[src/rtl/i2c_pkg.sv]
// Shared types for the I2C target: FSM states, bus-condition codes and the R/W bit meaning.
package i2c_pkg;

    typedef enum logic [2:0] {
        IDLE,
        ADDR,
        ADDR_ACK,
        PTR,
        WR_BYTE,
        WR_ACK,
        RD_BYTE,
        RD_ACK
    } i2c_slv_state_t;

    typedef enum logic [1:0] {
        COND_NONE,
        COND_START,
        COND_STOP
    } i2c_cond_t;

    localparam logic I2C_RW_READ = 1'b1;

    // SDA may only move while SCL is high to signal START (falling) or STOP (rising).
    function automatic i2c_cond_t bus_cond(input logic scl_level, input logic sda_rise,
                                           input logic sda_fall);
        if (scl_level && sda_fall) return COND_START;
        if (scl_level && sda_rise) return COND_STOP;
        return COND_NONE;
    endfunction

endpackage

[src/rtl/i2c_pin_filter.sv]
// Two-flop synchronizer plus a hold-time glitch filter for one I2C pin, with edge pulses
// that are high in the same cycle the filtered level changes.
module i2c_pin_filter #(
    parameter int FILTER_LEN = 3
) (
    input  logic core_clk,
    input  logic preset,
    input  logic pin,
    output logic level,
    output logic rise,
    output logic fall
);

    localparam int CW = $clog2(FILTER_LEN + 1);

    logic [1:0]    sync;
    logic [CW-1:0] cnt;

    // The filtered level flips only after FILTER_LEN consecutive samples disagree with it.
    always_ff @(posedge core_clk) begin
        if (preset) begin
            sync  <= 2'b11;
            level <= 1'b1;
            cnt   <= '0;
            rise  <= 1'b0;
            fall  <= 1'b0;
        end else begin
            sync <= {sync[0], pin};
            rise <= 1'b0;
            fall <= 1'b0;
            if (sync[1] == level) begin
                cnt <= '0;
            end else if (cnt == CW'(FILTER_LEN - 1)) begin
                level <= sync[1];
                cnt   <= '0;
                rise  <= sync[1];
                fall  <= ~sync[1];
            end else begin
                cnt <= cnt + 1'b1;
            end
        end
    end

endmodule

[src/rtl/i2c_slave_responder.sv]
// I2C target holding a byte register file: pointer-then-data writes, auto-incrementing reads,
// a combinational host read port and a write-event strobe.
module i2c_slave_responder
    import i2c_pkg::*;
#(
    parameter logic [6:0] SLAVE_ADDR = 7'h50,
    parameter int         DEPTH      = 8,
    parameter int         FILTER_LEN = 3
) (
    input  logic                     core_clk,
    input  logic                     preset,
    input  logic                     scl_in,
    input  logic                     sda_in,
    output logic                     sda_oe,
    input  logic [$clog2(DEPTH)-1:0] host_raddr,
    output logic [7:0]               host_rdata,
    output logic                     wr_valid,
    output logic [$clog2(DEPTH)-1:0] wr_index,
    output logic [7:0]               wr_data,
    output logic                     busy
);

    localparam int AW = $clog2(DEPTH);

    logic scl_lvl, scl_rise, scl_fall;
    logic sda_lvl, sda_rise, sda_fall;

    i2c_pin_filter #(.FILTER_LEN(FILTER_LEN)) u_scl_filter (
        .core_clk(core_clk), .preset(preset), .pin(scl_in),
        .level(scl_lvl), .rise(scl_rise), .fall(scl_fall)
    );

    i2c_pin_filter #(.FILTER_LEN(FILTER_LEN)) u_sda_filter (
        .core_clk(core_clk), .preset(preset), .pin(sda_in),
        .level(sda_lvl), .rise(sda_rise), .fall(sda_fall)
    );

    i2c_slv_state_t state, state_n;
    logic [3:0]     bit_cnt, bit_cnt_n;
    logic [6:0]     shift, shift_n;
    logic [AW-1:0]  ptr, ptr_n;
    logic           sda_oe_n, busy_n, rw, rw_n;
    logic           wr_valid_n, reg_we;
    logic [AW-1:0]  wr_index_n;
    logic [7:0]     wr_data_n;
    logic [7:0]     byte_in, rd_byte;
    i2c_cond_t      cond;
    logic [7:0]     regs [DEPTH];

    assign host_rdata = regs[host_raddr];
    assign rd_byte    = regs[ptr];
    assign byte_in    = {shift, sda_lvl};
    assign cond       = bus_cond(scl_lvl, sda_rise, sda_fall);

    always_ff @(posedge core_clk) begin
        if (preset) begin
            state    <= IDLE;
            bit_cnt  <= '0;
            shift    <= '0;
            ptr      <= '0;
            sda_oe   <= 1'b0;
            busy     <= 1'b0;
            rw       <= 1'b0;
            wr_valid <= 1'b0;
            wr_index <= '0;
            wr_data  <= '0;
            for (int i = 0; i < DEPTH; i++) regs[i] <= '0;
        end else begin
            state    <= state_n;
            bit_cnt  <= bit_cnt_n;
            shift    <= shift_n;
            ptr      <= ptr_n;
            sda_oe   <= sda_oe_n;
            busy     <= busy_n;
            rw       <= rw_n;
            wr_valid <= wr_valid_n;
            wr_index <= wr_index_n;
            wr_data  <= wr_data_n;
            if (reg_we) regs[ptr] <= wr_data_n;
        end
    end

    // START/STOP override every state; all SDA drive changes follow a filtered SCL fall.
    always_comb begin
        state_n    = state;
        bit_cnt_n  = bit_cnt;
        shift_n    = shift;
        ptr_n      = ptr;
        sda_oe_n   = sda_oe;
        busy_n     = busy;
        rw_n       = rw;
        wr_valid_n = 1'b0;
        wr_index_n = wr_index;
        wr_data_n  = wr_data;
        reg_we     = 1'b0;

        if (cond == COND_STOP) begin
            state_n  = IDLE;
            busy_n   = 1'b0;
            sda_oe_n = 1'b0;
        end else if (cond == COND_START) begin
            state_n   = ADDR;
            bit_cnt_n = '0;
            sda_oe_n  = 1'b0;
        end else begin
            case (state)
                ADDR: begin
                    if (scl_rise) begin
                        shift_n   = byte_in[6:0];
                        bit_cnt_n = bit_cnt + 4'd1;
                        if (bit_cnt == 4'd7) begin
                            bit_cnt_n = '0;
                            if (byte_in[7:1] == SLAVE_ADDR) begin
                                state_n = ADDR_ACK;
                                busy_n  = 1'b1;
                                rw_n    = byte_in[0];
                            end else begin
                                state_n = IDLE;
                            end
                        end
                    end
                end
                // First fall after the byte pulls SDA low, the second ends the ACK slot.
                ADDR_ACK, WR_ACK: begin
                    if (scl_fall) begin
                        if (!sda_oe) begin
                            sda_oe_n = 1'b1;
                        end else if (state == ADDR_ACK && rw == I2C_RW_READ) begin
                            state_n   = RD_BYTE;
                            sda_oe_n  = ~rd_byte[7];
                            bit_cnt_n = 4'd1;
                        end else begin
                            state_n   = (state == ADDR_ACK) ? PTR : WR_BYTE;
                            sda_oe_n  = 1'b0;
                            bit_cnt_n = '0;
                        end
                    end
                end
                PTR, WR_BYTE: begin
                    if (scl_rise) begin
                        shift_n   = byte_in[6:0];
                        bit_cnt_n = bit_cnt + 4'd1;
                        if (bit_cnt == 4'd7) begin
                            bit_cnt_n = '0;
                            state_n   = WR_ACK;
                            if (state == PTR) begin
                                ptr_n = byte_in[AW-1:0];
                            end else begin
                                reg_we     = 1'b1;
                                wr_valid_n = 1'b1;
                                wr_index_n = ptr;
                                wr_data_n  = byte_in;
                                ptr_n      = ptr + 1'b1;
                            end
                        end
                    end
                end
                RD_BYTE: begin
                    if (scl_fall) begin
                        if (bit_cnt != 4'd8) begin
                            sda_oe_n  = ~rd_byte[3'd7 - bit_cnt[2:0]];
                            bit_cnt_n = bit_cnt + 4'd1;
                        end else begin
                            sda_oe_n  = 1'b0;
                            state_n   = RD_ACK;
                            bit_cnt_n = '0;
                        end
                    end
                end
                RD_ACK: begin
                    if (scl_rise) begin
                        if (!sda_lvl) begin
                            ptr_n   = ptr + 1'b1;
                            state_n = RD_BYTE;
                        end else begin
                            state_n = IDLE;
                        end
                    end
                end
                default: ;
            endcase
        end
    end

endmodule

[config.mk]
export PLATFORM = ihp-sg13g2
export DESIGN_NAME = i2c_slave_responder
export DESIGN_NICKNAME = d
export VERILOG_FILES = /design/src/rtl/i2c_pkg.sv /design/src/rtl/i2c_pin_filter.sv /design/src/rtl/i2c_slave_responder.sv
export SDC_FILE = /design/constraint.sdc
export NUM_CORES = 1
export LEC_CHECK = 0
export ABC_CLOCK_PERIOD_IN_PS = 1400
export BUFFER_PORTS_ARGS = -buffer_cell sg13g2_buf_4
export CAP_MARGIN = 20
export CELL_PAD_IN_SITES_DETAIL_PLACEMENT = 0
export CELL_PAD_IN_SITES_GLOBAL_PLACEMENT = 2
export CORE_MARGIN = 20
export CORE_UTILIZATION = 28
export DETAILED_ROUTE_END_ITERATION = 10
export GPL_TIMING_DRIVEN = 0
export HOLD_SLACK_MARGIN = 0.15
export PLACE_DENSITY_LB_ADDON = 0.1
export SLEW_MARGIN = 10
export SYNTH_ARGS = -nofsm -noshare
export SYNTH_HDL_FRONTEND = slang
export SYNTH_SLANG_ARGS = --single-unit
[constraint.sdc]
create_clock -name core_clk -period 1.4 [get_ports core_clk]
set_input_delay 0.14 -clock core_clk [delete_from_list [all_inputs] [get_ports core_clk]]
set_output_delay 0.14 -clock core_clk [all_outputs]
set_load 0.01 [all_outputs]
Word level (Yosys, flattened, before mapping). Memories as Yosys holds them, arrays and structs flattened. A register that Yosys moved wholly into a read port is not among the register bits. Cells that the tools add are included.

Equal/unequal tests: 36. Add/sub/neg operators: 5. Reduce and logical (&&, ||, !) cells: 29. Divide/modulo/power cells: 0. Magnitude comparators: 1. Multiplexer cells: 67. Shift operators: 0. Multipliers: 0. Bitwise logic cells: 11.

Operators with widths (number): two-way mux 3 bit (20); two-way mux 8 bit (7); two-way mux 4 bit (7); two-way mux 1 bit (23); AND reduction 10 bit (2); AND reduction 6 bit (3); OR reduction 3 bit (6); != test 3 x 2 -> 1 bit (second input constant) (5); one-hot mux 3 bit (5 select lines) (1); equality test 3 bit (second input constant) (4); != test 3 bit (second input constant) (4); one-hot mux 4 bit (3 select lines) (1); inverter 1 bit (11); two-way mux 2 bit (5); != test 2 x 1 -> 1 bit (second input constant) (5); != test 2 bit (second input constant) (5); OR reduction 8 bit (1); equality test 7 bit (second input constant) (1); AND reduction 7 bit (1); equality test 2 bit (second input constant) (3); equality test 3 x 2 -> 1 bit (second input constant) (2); one-hot mux 3 bit (2 select lines) (1); nonzero test 6 bit (1); OR reduction 2 bit (3); other kinds (21) (27).

Memory bits (writable): 64. Output and inout bits: 22. Latch bits: 0. Input port bits: 7. Flip-flop bits (word level): 46. ROM bits: 0. Word-level logic and storage cells: 171. Memories kept: 1.

Memories: regs (depth 8, bits a word 8, rd ports 2, clocked after memory_dff 1, write ports 8, line i2c_slave_responder.sv:48) `logic [7:0] regs [DEPTH];`.

Longest topological paths before layout. Gate-level depths: netlist of the first run.

Depth in word-level cells: 13. Mapped depth: 11. Depth with buffers taken out: 6.

Hierarchy. From an unflattened synthesis of the first run, not the netlist that was laid out.

Cell total of the unflattened synthesis: 588. Area total of the unflattened synthesis: 11744.3 µm².

By module, submodules not included: i2c_slave_responder (times used 1, sequential area each 4849.9 µm², cells an instance 542, area each 10735.5 µm²); i2c_pin_filter (times used 2, sequential area each 342.9 µm², cells an instance 23, area each 504.4 µm²).

Worst setup path before layout of the first run. No wires, ideal clock.

Path type: register to register. From: register (tool-made name). To: register sda_oe. Stages on the path, launching flop included: 8. Data required time: 1.283 ns. Arrival time: 1.268 ns. Library setup time: 0.117 ns. Path buffers: 2. Setup slack: 0.015 ns. Clock period less this slack: 1.385 ns. Cell sequence: dfrbpq_1 -> buf_2 -> buf_2 -> mux4_1 -> mux4_1 -> or2_1 -> a221oi_1 -> a21o_1.

RTL lines: end signal, assigned (line i2c_slave_responder.sv:73) `sda_oe <= sda_oe_n;`; end, declared (line i2c_slave_responder.sv:14) `output logic sda_oe,`.

==> flow_summary.json, run 1 <==
{
  "die_y_um": 244,
  "vias": 5294,
  "cts_buffers": 49,
  "critPathMaxFanout": 8,
  "leakagePower_nw": 1660,
  "hold_class": "input port to flip-flop",
  "max_freq_mhz": 693,
  "fp.dieW_um": 244,
  "post-route-period-util_pct": 103,
  "fin_ws_ps": -43.3,
  "crit_path_start_kind": "flip-flop",
  "finalSetupTns_ps": -686,
  "grt_pass1_vias": 5672,
  "fin_skew_ps": 5.90,
  "portBuffers": 24,
  "drv_fanout": 1,
  "antenna_found_initial": 0,
  "worstMarginPinSlew_ps": 312,
  "num_rows": 53,
  "io_pins": 29,
  "cts_sinks": 113,
  "synth_top_flop_cell": "dfrbpq_1",
  "switchingPower_mw": 1.52,
  "rsz0062_at_grt": "true",
  "clk_pin_slew_ps": 30,
  "finalHoldViolations": 0,
  "via_per_inst": 6.01,
  "internal_power_mw": 7.90,
  "netSwitchingFraction_pct": 16.1,
  "critPathKind": "flip-flop to flip-flop",
  "wl_metal2_um": 15300,
  "initial_core_util_pct": 28.6,
  "grt_max_degree": 17,
  "cts_tree": "done",
  "final_common_cell": "tiehi",
  "status": "finished with violations",
  "yosysUniqueCellTypes": 35,
  "finalMaxSlewViolations": 0,
  "crit_family": "simple AND/OR/NAND/NOR gates",
  "wl_metal3_um": 14600,
  "clockBufferDepth": 3,
  "cp-end-kind": "flip-flop",
  "post-route-min-period_ps": 1440,
  "path_cells": "buf_8, nand3_1, nor3_2, and3_2, buf_8, nand4_1, buf_4, buf_16, buf_16, o21ai_1",
  "grt_pass1_wl_um": 44600,
  "drc": 0,
  "antennaDiodeCount": 0,
  "drt-total-wl_um": 30400,
  "synth-seq-cells": 113,
  "instances_no_fill": 881,
  "grtUsageTotal_pct": 6.99,
  "wire_per_inst_um": 34.5,
  "hpwl_um": 22400,
  "dp.cells": 775,
  "power_mw": 9.42,
  "r2r_slack_ps": -40,
  "drive_gt1_share_pct": 24.5,
  "critPathMaxStageDelay_ps": 200,
  "cts_max_level": 5,
  "dr.pass1.iters": 4,
  "cp.required_ps": 1640,
  "tap_cells": 0,
  "powerDensity_mw_per_mm2": 584,
  "ys_warn_count": 1,
  "grt_overflow": 0,
  "avgSynthCellArea_um2": 19.4,
  "clock_latency_ps": 370,
  "cp.buffers_inverters": 5,
  "num-nets-final": 875,
  "drv_cap": 0,
  "violations": "max-fanout violations, negative setup slack",
  "core_area_mm2": 0.0409,
  "ir_worst_vdd_uv": 12700,
  "area_growth_pct": 38.2,
  "globalplace.congestion": 0.474,
  "ys_seq_area_share_pct": 47.4,
  "route.metal4.wl_um": 440,
  "root_buffer": "buf_8",
  "dieArea_mm2": 0.0597,
  "drt-initial-drc-count": 165,
  "critPathArrivalTime_ps": 1680,
  "power_frac_clock_pct": 51.0,
  "setup-violations-final": 44,
  "syn_inst": 602,
  "antenna_left": 0,
  "layout_common_cells": "tiehi (113), dfrbpq_1 (107), o21ai_1 (88), buf_8 (65), nand3b_1 (50)",
  "comb_power_share_pct": 2.6,
  "netlist_area_mm2": 0.0117,
  "relSlewSlack_pct": 87.6,
  "critPathSlowestCell": "dfrbpq_2",
  "power_frac_seq_pct": 46.4
}
## cells by family after synthesis
| kind of cell | after synthesis | synth area share (%) |
|---|---|---|
| multiplexers | 58 | 14.8 |
| AO/OA/AOI/OAI | 144 | 12.1 |
| buffers and inverters | 71 | 7.84 |
| flip-flops | 113 | 47.4 |
| other | 1 | 0.0621 |
| AND/OR/NAND/NOR | 213 | 17.5 |
| XOR/XNOR | 2 | 0.248 |
## power by group through the flow
| stage | Combinational (mW) | Sequential, mW | Clock [mW] |
|---|---|---|---|
| after global routing | 0.269 | 4.37 | 5.05 |
| after detailed placement | 0.236 | 4.41 | 0 |
| after global placement | 0.222 | 4.41 | 0 |
| after CTS | 0.242 | 4.37 | 4.86 |
| after floorplan | 0.174 | 4.41 | 0 |
| final | 0.244 | 4.37 | 4.80 |
## metal layers
metal	vias up	track usage, %	share of wire, %
Metal1	2732	-	-
Metal4	2	0	1.4
Metal2	2492	16.2	50
Metal5	-	0	0.0033
Metal3	68	12.1	48
## final timing paths
kind / to / cells after the start / from
max: regs[7][2] / 10 / bit_cnt[0]
min: state[1] / 3 / preset
max reg2reg: regs[7][2] / 10 / bit_cnt[0]
min reg2reg: u_sda_filter.cnt[0] / 1 / u_sda_filter.cnt[0]
## stage by stage
step / hold slack (ps) / instance area (µm²) / utilization (%) / worst slack [ps]
detailed placement: 254 / 13100 / 32.1 / -877
CTS: 178 / 16000 / 39.0 / -92.7
global route: 203 / 16100 / 39.5 / -152
global placement: 245 / 12800 / 31.4 / -357
finish: 178 / 16100 / 39.5 / -43.3
floorplan: 235 / 12500 / - / 14.7
## final cells by class
type | instances | area (µm²)
repair buffers | 109 | 1910
multi-input cells | 417 | 5370
flip-flops and latches | 113 | 5550
clock inverters | 15 | 81.6
tie cells | 113 | 820
plain buffers | 51 | 835
clock buffers | 49 | 1500
fillers | 2528 | 24700
inverters | 14 | 83.5
## registers in the layout, summed over array words and instances (netlist names), named ones only
name	count
u_scl_filter.sync	2
u_sda_filter.fall	1
busy	1
regs	64
sda_oe	1
wr_index	3
u_sda_filter.cnt	2
u_scl_filter.cnt	2
bit_cnt	4
ptr	3
u_scl_filter.level	1
u_scl_filter.fall	1
wr_data	8
u_sda_filter.sync	2
u_scl_filter.rise	1
rw	1
wr_valid	1
shift	7
u_sda_filter.level	1
state	3
u_sda_filter.rise	1
## synth_stat cells, types with 8 or more instances
cell | number | share of area (%)
dfrbpq_1 | 113 | 47
o21ai_1 | 88 | 6.8
nand3b_1 | 50 | 5.4
nand2_1 | 44 | 2.7
mux4_1 | 34 | 11
a21oi_1 | 31 | 2.4
nor2_1 | 29 | 1.8
buf_1 | 26 | 1.6
mux2_1 | 23 | 3.6
nand2b_1 | 23 | 1.8
and2_1 | 14 | 1.1
inv_1 | 14 | 0.65
buf_4 | 12 | 1.5
a21oi_2 | 9 | 1.1
nand3_1 | 8 | 0.62
nor2b_1 | 8 | 0.62
nor4_1 | 8 | 0.75
## worst register-to-register path, stage by stage (launching register included)
cell      delay, ps
dfrbpq_2        200
buf_8            80
nand3_1         130
nor3_2          130
and3_2          190
buf_8            90
nand4_1         120
buf_4           130
buf_16           80
buf_16           80
o21ai_1          90
## timing repair
item,CTS,global route
setup endpoints to repair,105,97
hold endpoints to repair,2,0
gates resized for setup,127,30
pin swaps,49,27
hold buffers,2,0
setup buffers,39,10
No activity file was read; power rests on OpenSTA's default activity.
==> run 2: changes to the inputs <==
SETUP_SLACK_MARGIN = 0.3   (was unset)
==> flow_summary.json, run 2 (same netlist as run 1, synthesis figures left out) <==
{
  "grt_use_metal3_pct": 12.2,
  "portBuffers": 24,
  "rsz0062_at_grt": "true",
  "wire_per_inst_um": 33.4,
  "wl_metal2_um": 15700,
  "relSlewSlack_pct": 86.5,
  "fin_ws_ps": -315,
  "post-route-min-period_ps": 1710,
  "violations": "max-fanout violations, negative setup slack",
  "grt_pass1_wl_um": 45800,
  "grt_overflow": 0,
  "critPathKind": "flip-flop to flip-flop",
  "clock_latency_ps": 370,
  "largest_register": "regs",
  "cts_tree": "done",
  "multi_input_area_mm2": 0.00545,
  "status": "finished with violations",
  "die_y_um": 244,
  "clk_pin_slew_ps": 30,
  "antenna_found_initial": 0,
  "antenna_left": 0,
  "critPathMaxFanout": 6,
  "post-route-period-util_pct": 122,
  "tap_cells": 0,
  "hold_class": "input port to flip-flop",
  "finalHoldViolations": 0,
  "cp-end-kind": "flip-flop",
  "area_growth_pct": 45.1,
  "antennaDiodeCount": 0,
  "drive_gt1_share_pct": 30.0,
  "fin_skew_ps": 15.7,
  "grtUsageTotal_pct": 7.08,
  "final_util_pct": 41.5,
  "io_pins": 29,
  "drt-total-wl_um": 30900,
  "num_rows": 53,
  "largest_register_ff_count": 64,
  "setup-violations-final": 88,
  "cts_buffers": 49,
  "hpwl_um": 22600,
  "r2r_slack_ps": -310,
  "cts_max_level": 5,
  "route.metal4.wl_um": 397,
  "layout_common_cells": "tiehi (113), o21ai_1 (88), buf_8 (81), buf_1 (81), dfrbpq_1 (68)",
  "final_common_cell": "tiehi",
  "root_buffer": "buf_8",
  "cts_sinks": 113,
  "grt_util_metal2_pct": 16.3,
  "core_area_mm2": 0.0409,
  "globalplace.congestion": 0.473,
  "worstMarginPinSlew_ps": 338,
  "cp.required_ps": 1630,
  "leakagePower_nw": 1630,
  "fp.dieW_um": 244,
  "initial_core_util_pct": 28.6,
  "vias": 5466,
  "max_freq_mhz": 583,
  "grt-busiest-layer": "Metal2",
  "dr.pass1.iters": 4,
  "grt_max_degree": 17,
  "drc": 0,
  "timing.hold.ws_ps": 165,
  "reg_top3": "regs x64, wr_data x8, shift x7",
  "ir_worst_vdd_uv": 11900,
  "num-fill-cells": 2488,
  "use_metal4_pct": 0.177,
  "drv_fanout": 1,
  "hold_depth": 3,
  "powerDensity_mw_per_mm2": 557,
  "drv_cap": 0,
  "grt_pass1_vias": 5855,
  "r2r_cells": 15,
  "wl_metal3_um": 14800,
  "critPathArrivalTime_ps": 1940,
  "seq_area_mm2": 0.00562,
  "crit_path_start_kind": "flip-flop",
  "drt-initial-drc-count": 228,
  "clockBufferDepth": 3,
  "finalMaxSlewViolations": 0,
  "via_per_inst": 5.92,
  "dieArea_mm2": 0.0597,
  "num-nets-final": 918
}
## run 2: cell types whose count changed in the layout (fill, tap and decap cells not counted), moves of 7 or more
cell | before | now
dfrbpq_2 | 6 | 45
buf_1 | 46 | 81
a21oi_2 | 15 | 22
buf_8 | 65 | 81
a21oi_1 | 25 | 18
buf_4 | 38 | 29
dfrbpq_1 | 107 | 68
## run 2: final cells by class
class	count	share of cell area (%)
inverters	14	0.492
multi-input cells	417	32.1
flip-flops and latches	113	33.1
clock buffers	49	8.87
clock inverters	15	0.482
plain buffers	57	6.05
tie cells	113	4.84
repair buffers	146	14.0
## run 2: worst paths after layout
check / from / endpoint
setup / recovery: bit_cnt[1] / ptr[0]
hold / removal: preset / state[2]
setup reg to reg: bit_cnt[1] / ptr[0]
hold reg to reg: u_sda_filter.cnt[0] / u_sda_filter.cnt[0]
## run 2: critical path: stages, from the launching register on
cell and delay, ps:
dfrbpq_2 200, buf_16 80, buf_16 60, nand3_1 120
buf_1 110, buf_1 80, buf_1 60, buf_1 60
buf_1 60, buf_2 80, buf_8 80, nor3_2 80
o21ai_1 100, a21oi_2 140, mux2_1 210, a21oi_2 80
## run 2: stage by stage
step | worst slack (ps) | area, µm² | cells | power [mW] | setup TNS (ps)
after floorplan | 68.9 | 12600 | 714 | 4.58 | 0
after global placement | -259 | 12900 | 738 | 4.63 | -11870
after detailed placement | -881 | 13200 | 775 | 4.65 | -63930
after CTS | -290 | 16100 | 894 | 9.49 | -16840
after global routing | -441 | 17000 | 924 | 9.71 | -27620
final | -315 | 17000 | 924 | 9.44 | -20420
## run 2: where the power goes
part,switching [mW],internal [mW]
logic,0.128,0.121
registers,0.00337,4.38
clock network,1.40,3.41
total,1.53,7.91
## run 2: metal layers
metal	share of wire (%)	vias to the layer above
Metal5	0	-
Metal4	1.3	0
Metal3	48	61
Metal2	51	2582
Metal1	-	2823
## run 2: timing repair
item | CTS | global route
cloned | 0 | 0
gates resized for setup | 139 | 86
endpoints found under the setup margin | 107 | 107
setup buffers | 53 | 30
endpoints found under the hold margin | 2 | 0
hold buffers | 2 | 0
pin swaps | 36 | 77
==> run 3: changes to the inputs <==
CTS_BUF_LIST = sg13g2_buf_8   (was unset)
GPL_ROUTABILITY_DRIVEN = 0   (was unset)
MAX_ROUTING_LAYER = Metal4   (was unset)
==> flow_summary.json, run 3 (same netlist as run 1, synthesis figures left out) <==
{
  "critPathSlowestCell": "mux2_1",
  "worstMarginPinSlew_ps": 327,
  "cp.required_ps": 1560,
  "hold_depth": 3,
  "timing.hold.ws_ps": 234,
  "setup-violations-final": 88,
  "leakagePower_nw": 1650,
  "portBuffers": 24,
  "die_y_um": 244,
  "crit_path_start_kind": "flip-flop",
  "post-route-period-util_pct": 121,
  "seq_area_mm2": 0.00560,
  "cts_tree": "done",
  "num-fill-cells": 2511,
  "num_rows": 53,
  "multi_input_area_mm2": 0.00545,
  "antenna_left": 0,
  "crit_family": "buffers and inverters",
  "cp.depth": 15,
  "fin_ws_ps": -294,
  "grt_overflow": 0,
  "cts_buffers": 49,
  "cts_sinks": 113,
  "final_util_pct": 40.4,
  "drv_cap": 0,
  "io_pins": 29,
  "finalMaxSlewViolations": 0,
  "critPathArrivalTime_ps": 1860,
  "cp.buffers_inverters": 9,
  "post-route-min-period_ps": 1690,
  "vias": 5498,
  "drt-initial-drc-count": 228,
  "cp-end-kind": "flip-flop",
  "critPathMaxFanout": 6,
  "via_per_inst": 5.98,
  "antennaDiodeCount": 0,
  "dieArea_mm2": 0.0597,
  "fin_skew_ps": 9.99,
  "fp.dieW_um": 244,
  "cts_max_level": 5,
  "rsz0062_at_grt": "true",
  "finalHoldViolations": 0,
  "root_buffer": "buf_8",
  "grt_max_degree": 17,
  "finalSetupTns_ps": -20000,
  "drt-total-wl_um": 30900,
  "drv_fanout": 1,
  "dr.pass1.iters": 4,
  "ir_worst_vdd_uv": 11900,
  "largest_register_ff_count": 64,
  "final_common_cell": "tiehi",
  "drive_gt1_share_pct": 29.8,
  "clockBufferDepth": 3,
  "layout_common_cells": "tiehi (113), buf_8 (107), o21ai_1 (88), dfrbpq_1 (76), buf_1 (72)",
  "r2r-start": "bit_cnt[0]",
  "status": "finished with violations",
  "power_mw": 8.47,
  "wire_per_inst_um": 33.6,
  "startpoint": "bit_cnt[0]",
  "initial_core_util_pct": 28.6,
  "clk_pin_slew_ps": 30,
  "antenna_found_initial": 0,
  "grt_pass1_wl_um": 46000,
  "hpwl_um": 22600,
  "area_growth_pct": 41.5,
  "hold_class": "input port to flip-flop",
  "critPathMaxStageDelay_ps": 210,
  "violations": "max-fanout violations, negative setup slack",
  "tap_cells": 0,
  "path_cells": "buf_16, buf_16, nand3_1, buf_1, buf_1, buf_1, buf_1, buf_1, buf_2, buf_8, nor3_2, o21ai_1, a21oi_2, mux2_1, a21oi_2",
  "r2r_cells": 15,
  "critPathKind": "flip-flop to flip-flop",
  "num-nets-final": 914,
  "grt_pass1_vias": 5904,
  "path_common_cell": "buf_1",
  "largest_register": "regs",
  "drc": 0,
  "clock_latency_ps": 300,
  "relSlewSlack_pct": 87.0,
  "powerDensity_mw_per_mm2": 513,
  "max_freq_mhz": 590,
  "min_from": "preset",
  "core_area_mm2": 0.0409,
  "grtUsageTotal_pct": 9.85,
  "reg_top3": "regs x64, wr_data x8, shift x7"
}
run 3: metal layers:
layer / GRT usage (%) / routed length [µm] / share of wire, %
Metal2: 16.4 / 15700 / 51
Metal3: 12.3 / 14700 / 47
Metal4: 0.177 / 588 / 1.9
Metal5: - / 0 / 0
run 3: worst paths after layout:
path                            slack (ps)             endpoint
worst max-delay path                  -290               ptr[0]
worst min-delay path                   230             state[2]
worst max register to register        -290               ptr[0]
worst min register to register         250  u_sda_filter.cnt[0]
run 3: per-stage QoR:
| stage | setup slack [ps] | std cells | area [µm²] |
|---|---|---|---|
| 3_5_place_dp | -881 | 775 | 13200 |
| 4_1_cts | -287 | 892 | 15700 |
| 3_3_place_gp | -259 | 738 | 12900 |
| 6_report | -294 | 920 | 16500 |
| 5_1_grt | -443 | 920 | 16500 |
| 2_1_floorplan | 68.9 | 714 | 12600 |
run 3: area by class of cell:
class / instances / area share, %
repair buffers: 142 / 13.8
flip-flops and latches: 113 / 33.9
clock buffers: 49 / 6.99
inverters: 14 / 0.505
multi-input cells: 417 / 33.0
clock inverters: 15 / 0.494
plain buffers: 57 / 6.38
tie cells: 113 / 4.96
run 3: power breakdown:
part | switching, mW | internal [mW] | total (mW)
Combinational | 0.130 | 0.125 | 0.255
Sequential | 0.00338 | 4.38 | 4.38
Clock | 1.25 | 2.59 | 3.84
Total | 1.38 | 7.09 | 8.47
run 3: tightest hold or removal path, cell delays in order:
cell      delay [ps]
buf_2            120
nand2b_1         170
a221oi_1          60
run 3: timing repair:
action / CTS / global route
setup buffers: 51 / 28
resized for setup: 123 / 96
endpoints found under the hold margin: 2 / 0
pin swaps: 40 / 80
setup endpoints to repair: 107 / 110
gates cloned: 0 / 0
hold buffers: 2 / 0
